**src/rtl/instr_fetch_unit_if.sv**
```systemverilog
`default_nettype none
// +----------------------------------------------------------------------+
// | instr_fetch_unit_if : instruction-memory read bus, master/slave view |
// | Revision 1.0                                                         |
// +----------------------------------------------------------------------+
interface instr_fetch_unit_if;
  logic        mem_req;
  logic [15:0] mem_addr;
  logic        mem_ack;
  logic [15:0] mem_rdata;

  modport master (
    output mem_req,
    output mem_addr,
    input  mem_ack,
    input  mem_rdata
  );

  modport slave (
    input  mem_req,
    input  mem_addr,
    output mem_ack,
    output mem_rdata
  );
endinterface
`default_nettype wire

```
**src/rtl/instr_fetch_unit.sv**
```systemverilog
`default_nettype none
// +----------------------------------------------------------------------+
// | instr_fetch_unit : single-word fetch FSM with timeout and IR decode  |
// | Revision 1.0                                                         |
// +----------------------------------------------------------------------+
module instr_fetch_unit #(
  parameter int          TIMEOUT  = 15,
  parameter logic [15:0] RESET_IR = 16'hF000
) (
  input  logic               clk,
  input  logic               proc_rst,
  input  logic               fetch_start,
  input  logic               flush,
  input  logic [15:0]        pc_in,
  instr_fetch_unit_if.master mem,
  output logic [15:0]        IR,
  output logic               ir_valid,
  output logic [15:0]        pc_next,
  output logic               illegal,
  output logic               mask_zero,
  output logic               busy,
  output logic               fetch_err
);

  typedef enum logic [2:0] {
    S_IDLE = 3'd0,
    S_REQ  = 3'd1,
    S_WAIT = 3'd2,
    S_DONE = 3'd3,
    S_ERR  = 3'd4
  } state_t;

  localparam logic [7:0] c_timeout = 8'(TIMEOUT);

  state_t      state_q;
  logic [15:0] addr_q;
  logic [15:0] ir_q;
  logic [15:0] pc_next_q;
  logic [7:0]  cnt_q;
  logic        mem_req_q;
  logic        ir_valid_q;
  logic        busy_q;
  logic        err_q;

  logic [7:0]  cnt_d;
  logic [15:0] pc_next_d;

  assign cnt_d     = cnt_q + 8'd1;
  assign pc_next_d = pc_in + 16'd1;

  always_ff @(posedge clk or negedge proc_rst) begin
    if (!proc_rst) begin
      state_q    <= S_IDLE;
      addr_q     <= 16'h0000;
      ir_q       <= RESET_IR;
      pc_next_q  <= 16'h0000;
      cnt_q      <= 8'd0;
      mem_req_q  <= 1'b0;
      ir_valid_q <= 1'b0;
      busy_q     <= 1'b0;
      err_q      <= 1'b0;
    end else if (flush) begin
      // Abort wins over start and ack; IR and the error flag survive.
      state_q    <= S_IDLE;
      cnt_q      <= 8'd0;
      mem_req_q  <= 1'b0;
      ir_valid_q <= 1'b0;
      busy_q     <= 1'b0;
    end else begin
      case (state_q)
        S_IDLE, S_DONE, S_ERR: begin
          if (fetch_start) begin
            state_q    <= S_REQ;
            addr_q     <= pc_in;
            pc_next_q  <= pc_next_d;
            cnt_q      <= 8'd0;
            mem_req_q  <= 1'b1;
            ir_valid_q <= 1'b0;
            busy_q     <= 1'b1;
            err_q      <= 1'b0;
          end
        end
        S_REQ: begin
          state_q <= S_WAIT;
        end
        S_WAIT: begin
          cnt_q <= cnt_d;
          // An ack on the final allowed cycle still completes the fetch.
          if (mem.mem_ack) begin
            state_q    <= S_DONE;
            ir_q       <= mem.mem_rdata;
            ir_valid_q <= 1'b1;
            mem_req_q  <= 1'b0;
            busy_q     <= 1'b0;
          end else if (cnt_d == c_timeout) begin
            state_q   <= S_ERR;
            err_q     <= 1'b1;
            mem_req_q <= 1'b0;
            busy_q    <= 1'b0;
          end
        end
        default: begin
          state_q   <= S_IDLE;
          mem_req_q <= 1'b0;
          busy_q    <= 1'b0;
        end
      endcase
    end
  end

  assign mem.mem_req  = mem_req_q;
  assign mem.mem_addr = addr_q;

  assign IR        = ir_q;
  assign ir_valid  = ir_valid_q;
  assign pc_next   = pc_next_q;
  assign busy      = busy_q;
  assign fetch_err = err_q;
  assign mask_zero = (ir_q[7:0] == 8'h00);
  assign illegal   = ir_valid_q &&
                     (ir_q[15:12] inside {4'd10, 4'd11, 4'd13, 4'd14, 4'd15});

endmodule
`default_nettype wire

```
**src/flat_wrapper.sv**
```systemverilog
// flat-port wrapper written by rule: the top's interface ports become plain ports
module instr_fetch_unit_flat 
#(
  parameter int          TIMEOUT  = 15,
  parameter logic [15:0] RESET_IR = 16'hF000
)
  (clk, proc_rst, fetch_start, flush, pc_in, IR, ir_valid, pc_next, illegal, mask_zero, busy, fetch_err, mem_mem_req, mem_mem_addr, mem_mem_ack, mem_mem_rdata);
  instr_fetch_unit_if mem_i ();
  input  logic clk;
  input  logic proc_rst;
  input  logic fetch_start;
  input  logic flush;
  input  logic [15:0] pc_in;
  output logic [15:0] IR;
  output logic ir_valid;
  output logic [15:0] pc_next;
  output logic illegal;
  output logic mask_zero;
  output logic busy;
  output logic fetch_err;
  output wire logic [$bits(mem_i.mem_req)-1:0] mem_mem_req;
  output wire logic [$bits(mem_i.mem_addr)-1:0] mem_mem_addr;
  input wire logic [$bits(mem_i.mem_ack)-1:0] mem_mem_ack;
  input wire logic [$bits(mem_i.mem_rdata)-1:0] mem_mem_rdata;
  assign mem_mem_req = mem_i.mem_req;
  assign mem_mem_addr = mem_i.mem_addr;
  assign mem_i.mem_ack = mem_mem_ack;
  assign mem_i.mem_rdata = mem_mem_rdata;
  instr_fetch_unit #(.TIMEOUT(TIMEOUT), .RESET_IR(RESET_IR)) u_core (.clk(clk), .proc_rst(proc_rst), .fetch_start(fetch_start), .flush(flush), .pc_in(pc_in), .mem(mem_i), .IR(IR), .ir_valid(ir_valid), .pc_next(pc_next), .illegal(illegal), .mask_zero(mask_zero), .busy(busy), .fetch_err(fetch_err));
endmodule
```
**config.mk**
```make
export PLATFORM = asap7
export DESIGN_NAME = instr_fetch_unit_flat
export DESIGN_NICKNAME = d
export VERILOG_FILES = /design/src/rtl/instr_fetch_unit_if.sv /design/src/rtl/instr_fetch_unit.sv /design/src/flat_wrapper.sv
export SDC_FILE = /design/constraint.sdc
export NUM_CORES = 1
export LEC_CHECK = 0
export BUFFER_PORTS_ARGS = -buffer_cell BUFx3_ASAP7_75t_R
export CAP_MARGIN = 15
export CORE_MARGIN = 1
export CORE_UTILIZATION = 54
export CORNER = TC
export CTS_CLUSTER_DIAMETER = 30
export CTS_CLUSTER_SIZE = 24
export DETAILED_ROUTE_END_ITERATION = 7
export GPL_TIMING_DRIVEN = 0
export PLACE_DENSITY = 0.89
export SKIP_LAST_GASP = 1
export SYNTH_ARGS = -nofsm -noshare
export SYNTH_HDL_FRONTEND = slang
export SYNTH_SLANG_ARGS = --single-unit
```
**constraint.sdc**
```tcl
# times in ps, capacitances in fF
create_clock -name clk -period 294 [get_ports clk]
set_input_delay 88.2 -clock clk [delete_from_list [all_inputs] [get_ports clk]]
set_output_delay 88.2 -clock clk [all_outputs]
set_load 1 [all_outputs]
```
==> results.cfg, run 1 <==
[floorplanning]
rows = 34
initial_utilization = 0.5546
chipWidth_um = 11.38
io_pins = 91
fp.dieH_um = 11.38
core_area_sq_um = 85.76
die_area_sq_um = 129.6

[clocking]
cts_buffer_depth = 2
clock_sinks = 62
cts_root_buffer = BUFx2
cts_tree = built
cts_hold_buf = 0
numCtsBuffers = 9
cts_resized = 0
clkLatencyLatePin_ps = 62
clk_pin_slew_ps = 32
htreeDepth = 3

[layout]
layout.nets = 542
syn2layout_area_growth_pct = 31.51
nFillCells = 434
diodes = 0
layout-drive-gt1-share = 0.3882

[global_routing]
grt_use_total = 0.09161
overflow = 0
grt_max_degree = 63
grt_first_pass_wirelength_um = 1508
grt_pass1_vias = 3357

[timing]
setup_viol = 2
fin_skew_ps = 5.695
relSlewSlack = 0.3889
rsz0062_at_grt = true
finalCritPeriodShare = 1.054
tightest_slew_ps = 195.6
drv_slew = 0
fin_crit_ps = 309.9
hold_viol_final = 0
tns_ps = -18.26
hold_slack_ps = 39.17
timing.fmax_ghz = 3.227
fin_ws_ps = -15.91

[synth]
synthCells = 334
syn-cell-area_sq_um = 47.56
ys_seq_area_frac = 0.4942
ys_types = 36
synth_area_per_cell_sq_um = 0.1424
ys_seq_elements = 62
synth_warnings = 1

[setup_path]
path_buf_inv = 1
crit_chain = AND4x1 -> AND5x1 -> BUFx3
worstSetupStartpointType = register
crit_family = simple AND/OR/NAND/NOR gates
end_kind = primary output
reg2reg_from = u_core.state_q[2]
r2r_end = u_core.pc_next[10]
worstSetupPathType = reg -> out
critPathSlowestCell = DFFASRHQNx1
crit_fanout = 2
cpPeakStageDelay_ps = 66
arrival_ps = 222
rr_worst_depth = 6
reg2reg_slack_ps = 11
required_ps = 206

[route]
drc = 0
drt_first_pass_iters = 4
wl_um = 943
vias = 3493
wl_per_cell_um = 1.631
drt.antenna.violating_nets = 0
via_per_inst = 6.043
drt_iter0_markers = 78

[outcome]
violations = setup timing
status = finished, violations left

[flow_run]
maxCapViolCount = 0

[placed_design]
dp_hpwl_um = 716.4
gp_congestion = 0.5402
io_buffer_count = 89

[min_path]
hold_class = in -> reg
min_from = mem_mem_rdata[9]
hold_end = u_core.IR[9]
holdPathStages = 2

[power_and_ir_drop]
p_leak_nw = 45.28
vdd_drop_max_mv = 5.683
power.density_nw_per_um2 = 18710
## repair_timing
action                     4_1_cts  5_1_grt
pin swaps                        2        1
setup buffers                    8        2
cloned                           0        0
setup endpoints to repair        3        2
## synthesized netlist by cell type (all sizes together)
cell	instances	area, sq um
DFFASRHQN	62	23.50
INV	62	2.712
AO21	44	3.864
NOR2	23	2.012
OA21	22	2.245
AND2	19	1.662
NAND2	17	1.487
BUF	15	1.137
AND3	11	1.094
AND4	7	0.7290
OAI21	7	0.8165
OR2	6	0.5249
XOR2	5	0.8456
AOI21	4	0.4666
OR3	4	0.3499
XNOR2	4	0.6415
AND5	3	0.6998
AOI211	3	0.5249
OA211	3	0.3499
OA22	3	0.4374
OR4	2	0.2041
AO211	1	0.2333
AO22	1	0.1312
AO32	1	0.1166
AOI22	1	0.1458
NAND3	1	0.2916
NOR3	1	0.1604
OR5	1	0.1312
TIEHI	1	0.04374
## power breakdown
group	switching (W)	internal, W	total (W)
clock	0.0000896	0.0000924	0.000182
sequential	0.0000593	0.000381	0.000441
combinational	0.000238	0.000310	0.000548
total	0.000387	0.000783	0.00117
## flip-flops by register name (all words and copies together), names as in the netlist
register and cells:
u_core.IR 16, u_core.cnt_q 8, u_core.fetch_err 1, u_core.ir_valid 1
u_core.mem.mem_addr 16, u_core.mem.mem_req 1, u_core.pc_next 16, u_core.state_q 3
## layer usage
metal,share of wire,wire length [um],GRT usage
M3,0.48,455,0.1815
M7,0,0,0
M6,0,0,0
M5,0.067,63,0.04172
M2,0.34,323,0.1995
M4,0.11,100,0.02874
## metrics by stage
step | util | power, W | setup slack [ps] | std cells | cell area, sq um
2_1_floorplan | - | 0.0007626 | 18.21 | 395 | 50.23
3_3_place_gp | 0.6996 | 0.0009584 | -9.040 | 552 | 60.00
3_5_place_dp | 0.6996 | 0.0009692 | -12.86 | 552 | 60.00
4_1_cts | 0.7273 | 0.001169 | -16.36 | 576 | 62.37
5_1_grt | 0.7293 | 0.001215 | -26.05 | 578 | 62.55
6_report | 0.7293 | 0.001170 | -15.91 | 578 | 62.55
## cell families (layout without fill, tap and decap cells)
kind of cell / Yosys count / in the layout / share of synthesized area
compound gates: 90 / 90 / 0.1962
other cells: 1 / 62 / 0.0009197
simple gates: 95 / 95 / 0.1965
xor+xnor: 9 / 9 / 0.03127
buf+inv: 77 / 192 / 0.08093
flops: 62 / 62 / 0.4942
## layout make-up
| type | instances | area (sq um) | area share |
|---|---|---|---|
| Clock buffer | 15 | 1.589 | 0.02541 |
| Sequential cell | 62 | 23.50 | 0.3758 |
| Tap cell | 68 | 1.983 | 0.03170 |
| Clock inverter | 1 | 0.08748 | 0.001399 |
| Buffer | 15 | 1.137 | 0.01818 |
| Multi-Input combinational cell | 194 | 20.16 | 0.3224 |
| Tie cell | 62 | 2.712 | 0.04336 |
| Inverter | 62 | 2.712 | 0.04336 |
| Timing Repair Buffer | 99 | 8.661 | 0.1385 |
## placed cells by master, fill, tap and decap left out, drive strengths merged, types with 6 or more instances in the layout
master / Yosys / routed
AO21: 44 / 44
TIEHI: 1 / 62
AND2: 19 / 19
OA21: 22 / 22
AND4: 7 / 7
NAND2: 17 / 17
NOR2: 23 / 23
OR2: 6 / 6
DFFASRHQN: 62 / 62
AND3: 11 / 11
OAI21: 7 / 7
INV: 62 / 63
BUF: 15 / 129
## worst max-delay path by stage
stage,slack [ps],from,endpoint,cells after the start
final,-16,u_core.IR[4],mask_zero,3
after floorplan,18,u_core.cnt_q[4],u_core.mem.mem_req,5
after CTS,-16,u_core.IR[6],mask_zero,3
after global routing,-26,u_core.IR[4],mask_zero,3
after global placement,-9,pc_in[0],u_core.pc_next[15],7
after detailed placement,-13,pc_in[0],u_core.pc_next[15],7
Power figures use the tool's default switching activity.
==> inputs of run 2 (changes only) <==
--- a/config.mk
+++ b/config.mk
@@ -7,6 +7,7 @@
 export LEC_CHECK = 0
 export BUFFER_PORTS_ARGS = -buffer_cell BUFx3_ASAP7_75t_R
 export CAP_MARGIN = 15
+export CORE_ASPECT_RATIO = 0.8
 export CORE_MARGIN = 1
 export CORE_UTILIZATION = 54
 export CORNER = TC
==> constraint.sdc (replaced) <==
# times in ps, capacitances in fF
create_clock -name clk -period 294 [get_ports clk]
set_input_delay 88.2 -clock clk [delete_from_list [all_inputs] [get_ports clk]]
set_output_delay 88.2 -clock clk [all_outputs]
set_load 0.5 [all_outputs]
==> run 2 against run 1 <==
Net effect: the flow still finishes with violations (setup timing); die area rose by 0.19%; critical path type unchanged; core utilization rose by 0.87 points; global-route usage rose by 0.47 points; clock power rose by 4%; non-clock buffer count fell by 1; count of clock-buffer cells in the layout did not move; sequential power barely moved.
==> results.cfg, run 2 (same netlist as run 1, synthesis figures left out) <==
[power_and_ir_drop]
p_leak_nw = 45.38
power.density_nw_per_um2 = 18480
swShare = 0.3203
combPwrFrac = 0.453
fin_total_pwr_w = 0.001152
p_clk_frac = 0.164
switchingPower_w = 0.0003689
seq_power_share = 0.383
internal_power_w = 0.0007826
vdd_drop_max_mv = 7.809

[floorplanning]
initial_utilization = 0.5634
chipWidth_um = 12.49
die_area_sq_um = 129.8
core_area_sq_um = 84.42
rows = 30
fp.dieH_um = 10.39
io_pins = 91

[layout]
layout-drive-gt1-share = 0.3870
syn2layout_area_growth_pct = 30.99
layout.nets = 541
layout_commonest_cell = BUFx3
diodes = 0
layout_common_cells = BUFx3 (101), INVx1 (62), DFFASRHQNx1 (62), TIEHIx1 (62), AO21x1 (43)

[global_routing]
overflow = 0
grt_max_degree = 63
grt_pass1_vias = 3428
grt_first_pass_wirelength_um = 1606
grt_use_total = 0.09633

[placed_design]
gp_congestion = 0.5735
io_buffer_count = 89
dp_hpwl_um = 716.5

[timing]
tns_ps = -25.02
fin_ws_ps = -15.82
fin_skew_ps = 5.916
drv_slew = 0
hold_slack_ps = 37.01
timing.fmax_ghz = 3.228
setup_viol = 2
hold_viol_final = 0
tightest_slew_ps = 204.1
finalCritPeriodShare = 1.054
rsz0062_at_grt = true
relSlewSlack = 0.3621
fin_crit_ps = 309.8

[outcome]
status = finished, violations left
violations = setup timing

[setup_path]
worstSetupStartpointType = register
path_buf_inv = 1
required_ps = 206
crit_chain = AND4x1 -> AND5x1 -> BUFx3
end_kind = primary output
critPathSlowestCell = DFFASRHQNx1
worstSetupPathType = reg -> out
cpPeakStageDelay_ps = 65
arrival_ps = 222
crit_family = simple AND/OR/NAND/NOR gates
crit_fanout = 2

[clocking]
cts_buffer_depth = 2
clkLatencyLatePin_ps = 64
cts_tree = built
clock_sinks = 62
cts_root_buffer = BUFx2
htreeDepth = 3
clk_pin_slew_ps = 33
numCtsBuffers = 9

[route]
drt.antenna.violating_nets = 0
drc = 0
vias = 3662
dr_wl_m3_um = 458
wl_um = 970
drt_first_pass_iters = 3
via_per_inst = 6.436
m4WireLength_um = 113
wl_per_cell_um = 1.705
wl_m2_um = 345
drt_iter0_markers = 45

[min_path]
hold_class = in -> reg

[flow_run]
maxCapViolCount = 0
==> run 2: changes by cell type in the layout (fill, tap and decap cells not counted) <==
cell / change
BUFx10: -1
BUFx8: +2
BUFx2: -1
BUFx3: -1
==> run 2: worst paths after layout <==
kind                                        start                      to  slack, ps  depth (start not counted)
hold / removal                   mem_mem_rdata[6]            u_core.IR[6]         37                          2
setup / recovery                     u_core.IR[6]               mask_zero        -16                          3
hold reg to reg            u_core.mem.mem_addr[0]  u_core.mem.mem_addr[0]         57                          1
min in group asynchronous                proc_rst         u_core.cnt_q[0]         50                          1
setup reg to reg                  u_core.cnt_q[2]      u_core.mem.mem_req         11                          5
max in group asynchronous                proc_rst           u_core.IR[14]        153                          1
==> run 2: layout make-up <==
cell class              instances  area [sq um]
clock buffers                  15         1.662
repair buffers                 98         8.573
tie cells                      62         2.712
clock inverters                 1       0.08748
well taps                      60         1.750
flip-flops and latches         62         23.50
plain buffers                  15         1.137
inverters                      62         2.712
fillers                       420         22.12
multi-input cells             194         20.16
==> run 2: routing by layer <==
metal	vias to the layer above	share of wire	global-route usage
M7	-	0	0
M6	0	0	0
M1	1350	-	-
M3	281	0.47	0.1785
M5	0	0.054	0.03846
M4	65	0.12	0.03759
M2	1966	0.36	0.2226
==> run 2: stage by stage <==
step                      setup slack [ps]  instance area (sq um)  utilization  cells
after floorplan                      18.21                  50.23            -    395
after global placement              -9.840                  59.76       0.7079    544
after detailed placement            -11.82                  59.76       0.7079    544
after CTS                           -16.34                  62.21       0.7370    568
after global routing                -24.78                  62.30       0.7380    569
final                               -15.82                  62.30       0.7380    569
==> run 2: worst register-to-register path: cells and delay by family, from the launching register on <==
| kind | cells | stage delay, ps |
|---|---|---|
| AND/OR/NAND/NOR | 3 | 130 |
| flip-flops | 1 | 81 |
| AO/OA/AOI/OAI | 2 | 57 |
==> run 2: repair_timing <==
action | CTS | global route
pin swaps | 3 | 1
gates resized for setup | 0 | 0
hold buffers | 0 | 0
setup buffers | 8 | 1
endpoints found under the setup margin | 3 | 3
==> run 2: power by group through the flow <==
stage               clock, W  sequential [W]  combinational [W]
floorplan                  0        0.000447           0.000296
global placement           0        0.000454           0.000484
detailed placement         0        0.000457           0.000492
CTS                 0.000189        0.000441           0.000525
global route        0.000197        0.000447           0.000551
finish              0.000189        0.000441           0.000522
==> inputs of run 3 (changes only) <==
--- a/config.mk
+++ b/config.mk
@@ -5,7 +5,7 @@
 export SDC_FILE = /design/constraint.sdc
 export NUM_CORES = 1
 export LEC_CHECK = 0
-export BUFFER_PORTS_ARGS = -buffer_cell BUFx3_ASAP7_75t_R
+export BUFFER_PORTS_ARGS = -buffer_cell BUFx2_ASAP7_75t_R
 export CAP_MARGIN = 15
 export CORE_ASPECT_RATIO = 0.8
 export CORE_MARGIN = 1
==> run 3 against run 2 <==
Net effect: the flow still finishes with violations (setup timing); global-route usage decreased by 0.33 points; register-to-register slack barely moved; non-clock buffer count rose by 1; clock power decreased by 11%; sequential share of layout area up 0.86 points; worst setup slack gained 3.4 ps; design area down 2.2%; maximum frequency increased by 1.1%; critical endpoint unchanged.
==> results.cfg, run 3 (same netlist as run 1, synthesis figures left out) <==
[route]
drt_iter0_markers = 86
m4WireLength_um = 118
wl_per_cell_um = 1.666
wl_um = 948
vias = 3589
drt.antenna.violating_nets = 0
drt_first_pass_iters = 4
via_per_inst = 6.308
wl_m2_um = 317
drc = 0
dr_wl_m3_um = 460

[min_path]
min_from = mem_mem_rdata[10]
hold_end = u_core.IR[10]
holdPathStages = 2
hold_class = in -> reg

[power_and_ir_drop]
power.density_nw_per_um2 = 17990
p_leak_nw = 41.90
vdd_drop_max_mv = 7.036
fin_total_pwr_w = 0.001096

[setup_path]
required_ps = 206
worstSetupStartpointType = register
worstSetupPathType = reg -> out
reg2reg_slack_ps = 10
end_kind = primary output
reg2reg_from = u_core.cnt_q[3]
arrival_ps = 218
r2r_end = u_core.mem.mem_req
rr_worst_depth = 5
crit_fanout = 2

[floorplanning]
fp.dieH_um = 10.39
initial_utilization = 0.5634
chipWidth_um = 12.49
die_area_sq_um = 129.8
core_area_sq_um = 84.42
io_pins = 91
rows = 30

[placed_design]
gp_congestion = 0.5737
dpl_cell_area_sq_um = 58.47
dp_hpwl_um = 720.3
io_buffer_count = 89

[layout]
layout_common_cells = BUFx2 (108), INVx1 (62), DFFASRHQNx1 (62), TIEHIx1 (62), AO21x1 (43)
layout_commonest_cell = BUFx2
final_area_sq_um = 60.92
syn2layout_area_growth_pct = 28.08
layout-drive-gt1-share = 0.3870
diodes = 0
nFillCells = 418
layout.nets = 542

[outcome]
violations = setup timing
status = finished, violations left

[clocking]
clk_pin_slew_ps = 30
cts_hold_buf = 0
clock_sinks = 62
cts_buffer_depth = 2
clkLatencyLatePin_ps = 62
cts_root_buffer = BUFx2
numCtsBuffers = 9
cts_tree = built
htreeDepth = 3

[global_routing]
grt_pass1_vias = 3439
grt_use_total = 0.09304
grt_first_pass_wirelength_um = 1556
overflow = 0
grt_max_degree = 63

[timing]
hold_viol_final = 0
tightest_slew_ps = 293.7
timing.fmax_ghz = 3.264
rsz0062_at_grt = true
fin_skew_ps = 5.549
drv_slew = 0
relSlewSlack = 0.08226
fin_ws_ps = -12.41
setup_viol = 2
fin_crit_ps = 306.4
finalCritPeriodShare = 1.042

[flow_run]
maxCapViolCount = 0
==> run 3: cell type report <==
type,instances,area [sq um],area share
tie,62,2.712,0.04452
clock inverter,2,0.1604,0.002633
inverter,62,2.712,0.04452
multi-input combinational,194,20.16,0.3310
timing repair buffer,99,7.392,0.1214
sequential,62,23.50,0.3858
tap,60,1.750,0.02872
clock buffer,13,1.385,0.02274
buffer,15,1.137,0.01867
==> run 3: repair_timing <==
item,CTS,global route
setup buffers,8,2
setup endpoints to repair,3,2
pin swaps,3,1
resized for setup,2,0
==> run 3: worst max-delay path by stage <==
stage                                from                 end  slack [ps]  cells past startpoint
after floorplan           u_core.cnt_q[4]  u_core.mem.mem_req          18                      5
after global placement           pc_in[0]  u_core.pc_next[15]         -15                      7
after detailed placement         pc_in[0]  u_core.pc_next[15]         -16                      7
after CTS                    u_core.IR[6]           mask_zero         -16                      3
after global routing         u_core.IR[6]           mask_zero         -24                      3
final                        u_core.IR[7]           mask_zero         -12                      3
==> run 3: power breakdown <==
| part | internal [W] | switching (W) | leakage, nW |
|---|---|---|---|
| Sequential | 0.000382 | 0.0000601 | 10.6 |
| Clock | 0.0000816 | 0.0000873 | 1.82 |
| Combinational | 0.000270 | 0.000215 | 29.5 |
| Total | 0.000734 | 0.000362 | 41.9 |
==> run 3: metrics by stage <==
| step | setup TNS [ps] | hold slack, ps | instances | util | worst slack (ps) |
|---|---|---|---|---|---|
| floorplan | 0 | 55.00 | 395 | - | 18.21 |
| global placement | -28.52 | 57.14 | 544 | 0.6926 | -14.66 |
| detailed placement | -42.02 | 58.31 | 544 | 0.6926 | -16.39 |
| CTS | -22.16 | 38.10 | 567 | 0.7195 | -15.71 |
| global route | -40.21 | 33.83 | 569 | 0.7216 | -24.27 |
| finish | -17.00 | 41.63 | 569 | 0.7216 | -12.41 |
==> run 3: per-layer routing <==
| metal | vias up | track usage | part of all wire |
|---|---|---|---|
| M4 | 63 | 0.03728 | 0.12 |
| M2 | 1919 | 0.2001 | 0.33 |
| M6 | 0 | 0 | 0 |
| M1 | 1353 | - | - |
| M7 | - | 0 | 0 |
| M3 | 252 | 0.1814 | 0.49 |
| M5 | 2 | 0.04005 | 0.054 |
==> run 3: worst max-delay path: stages, from the launching register on <==
cell and delay [ps]:
DFFASRHQNx1 65, AND4x1 32, AND5x1 41, BUFx3 18
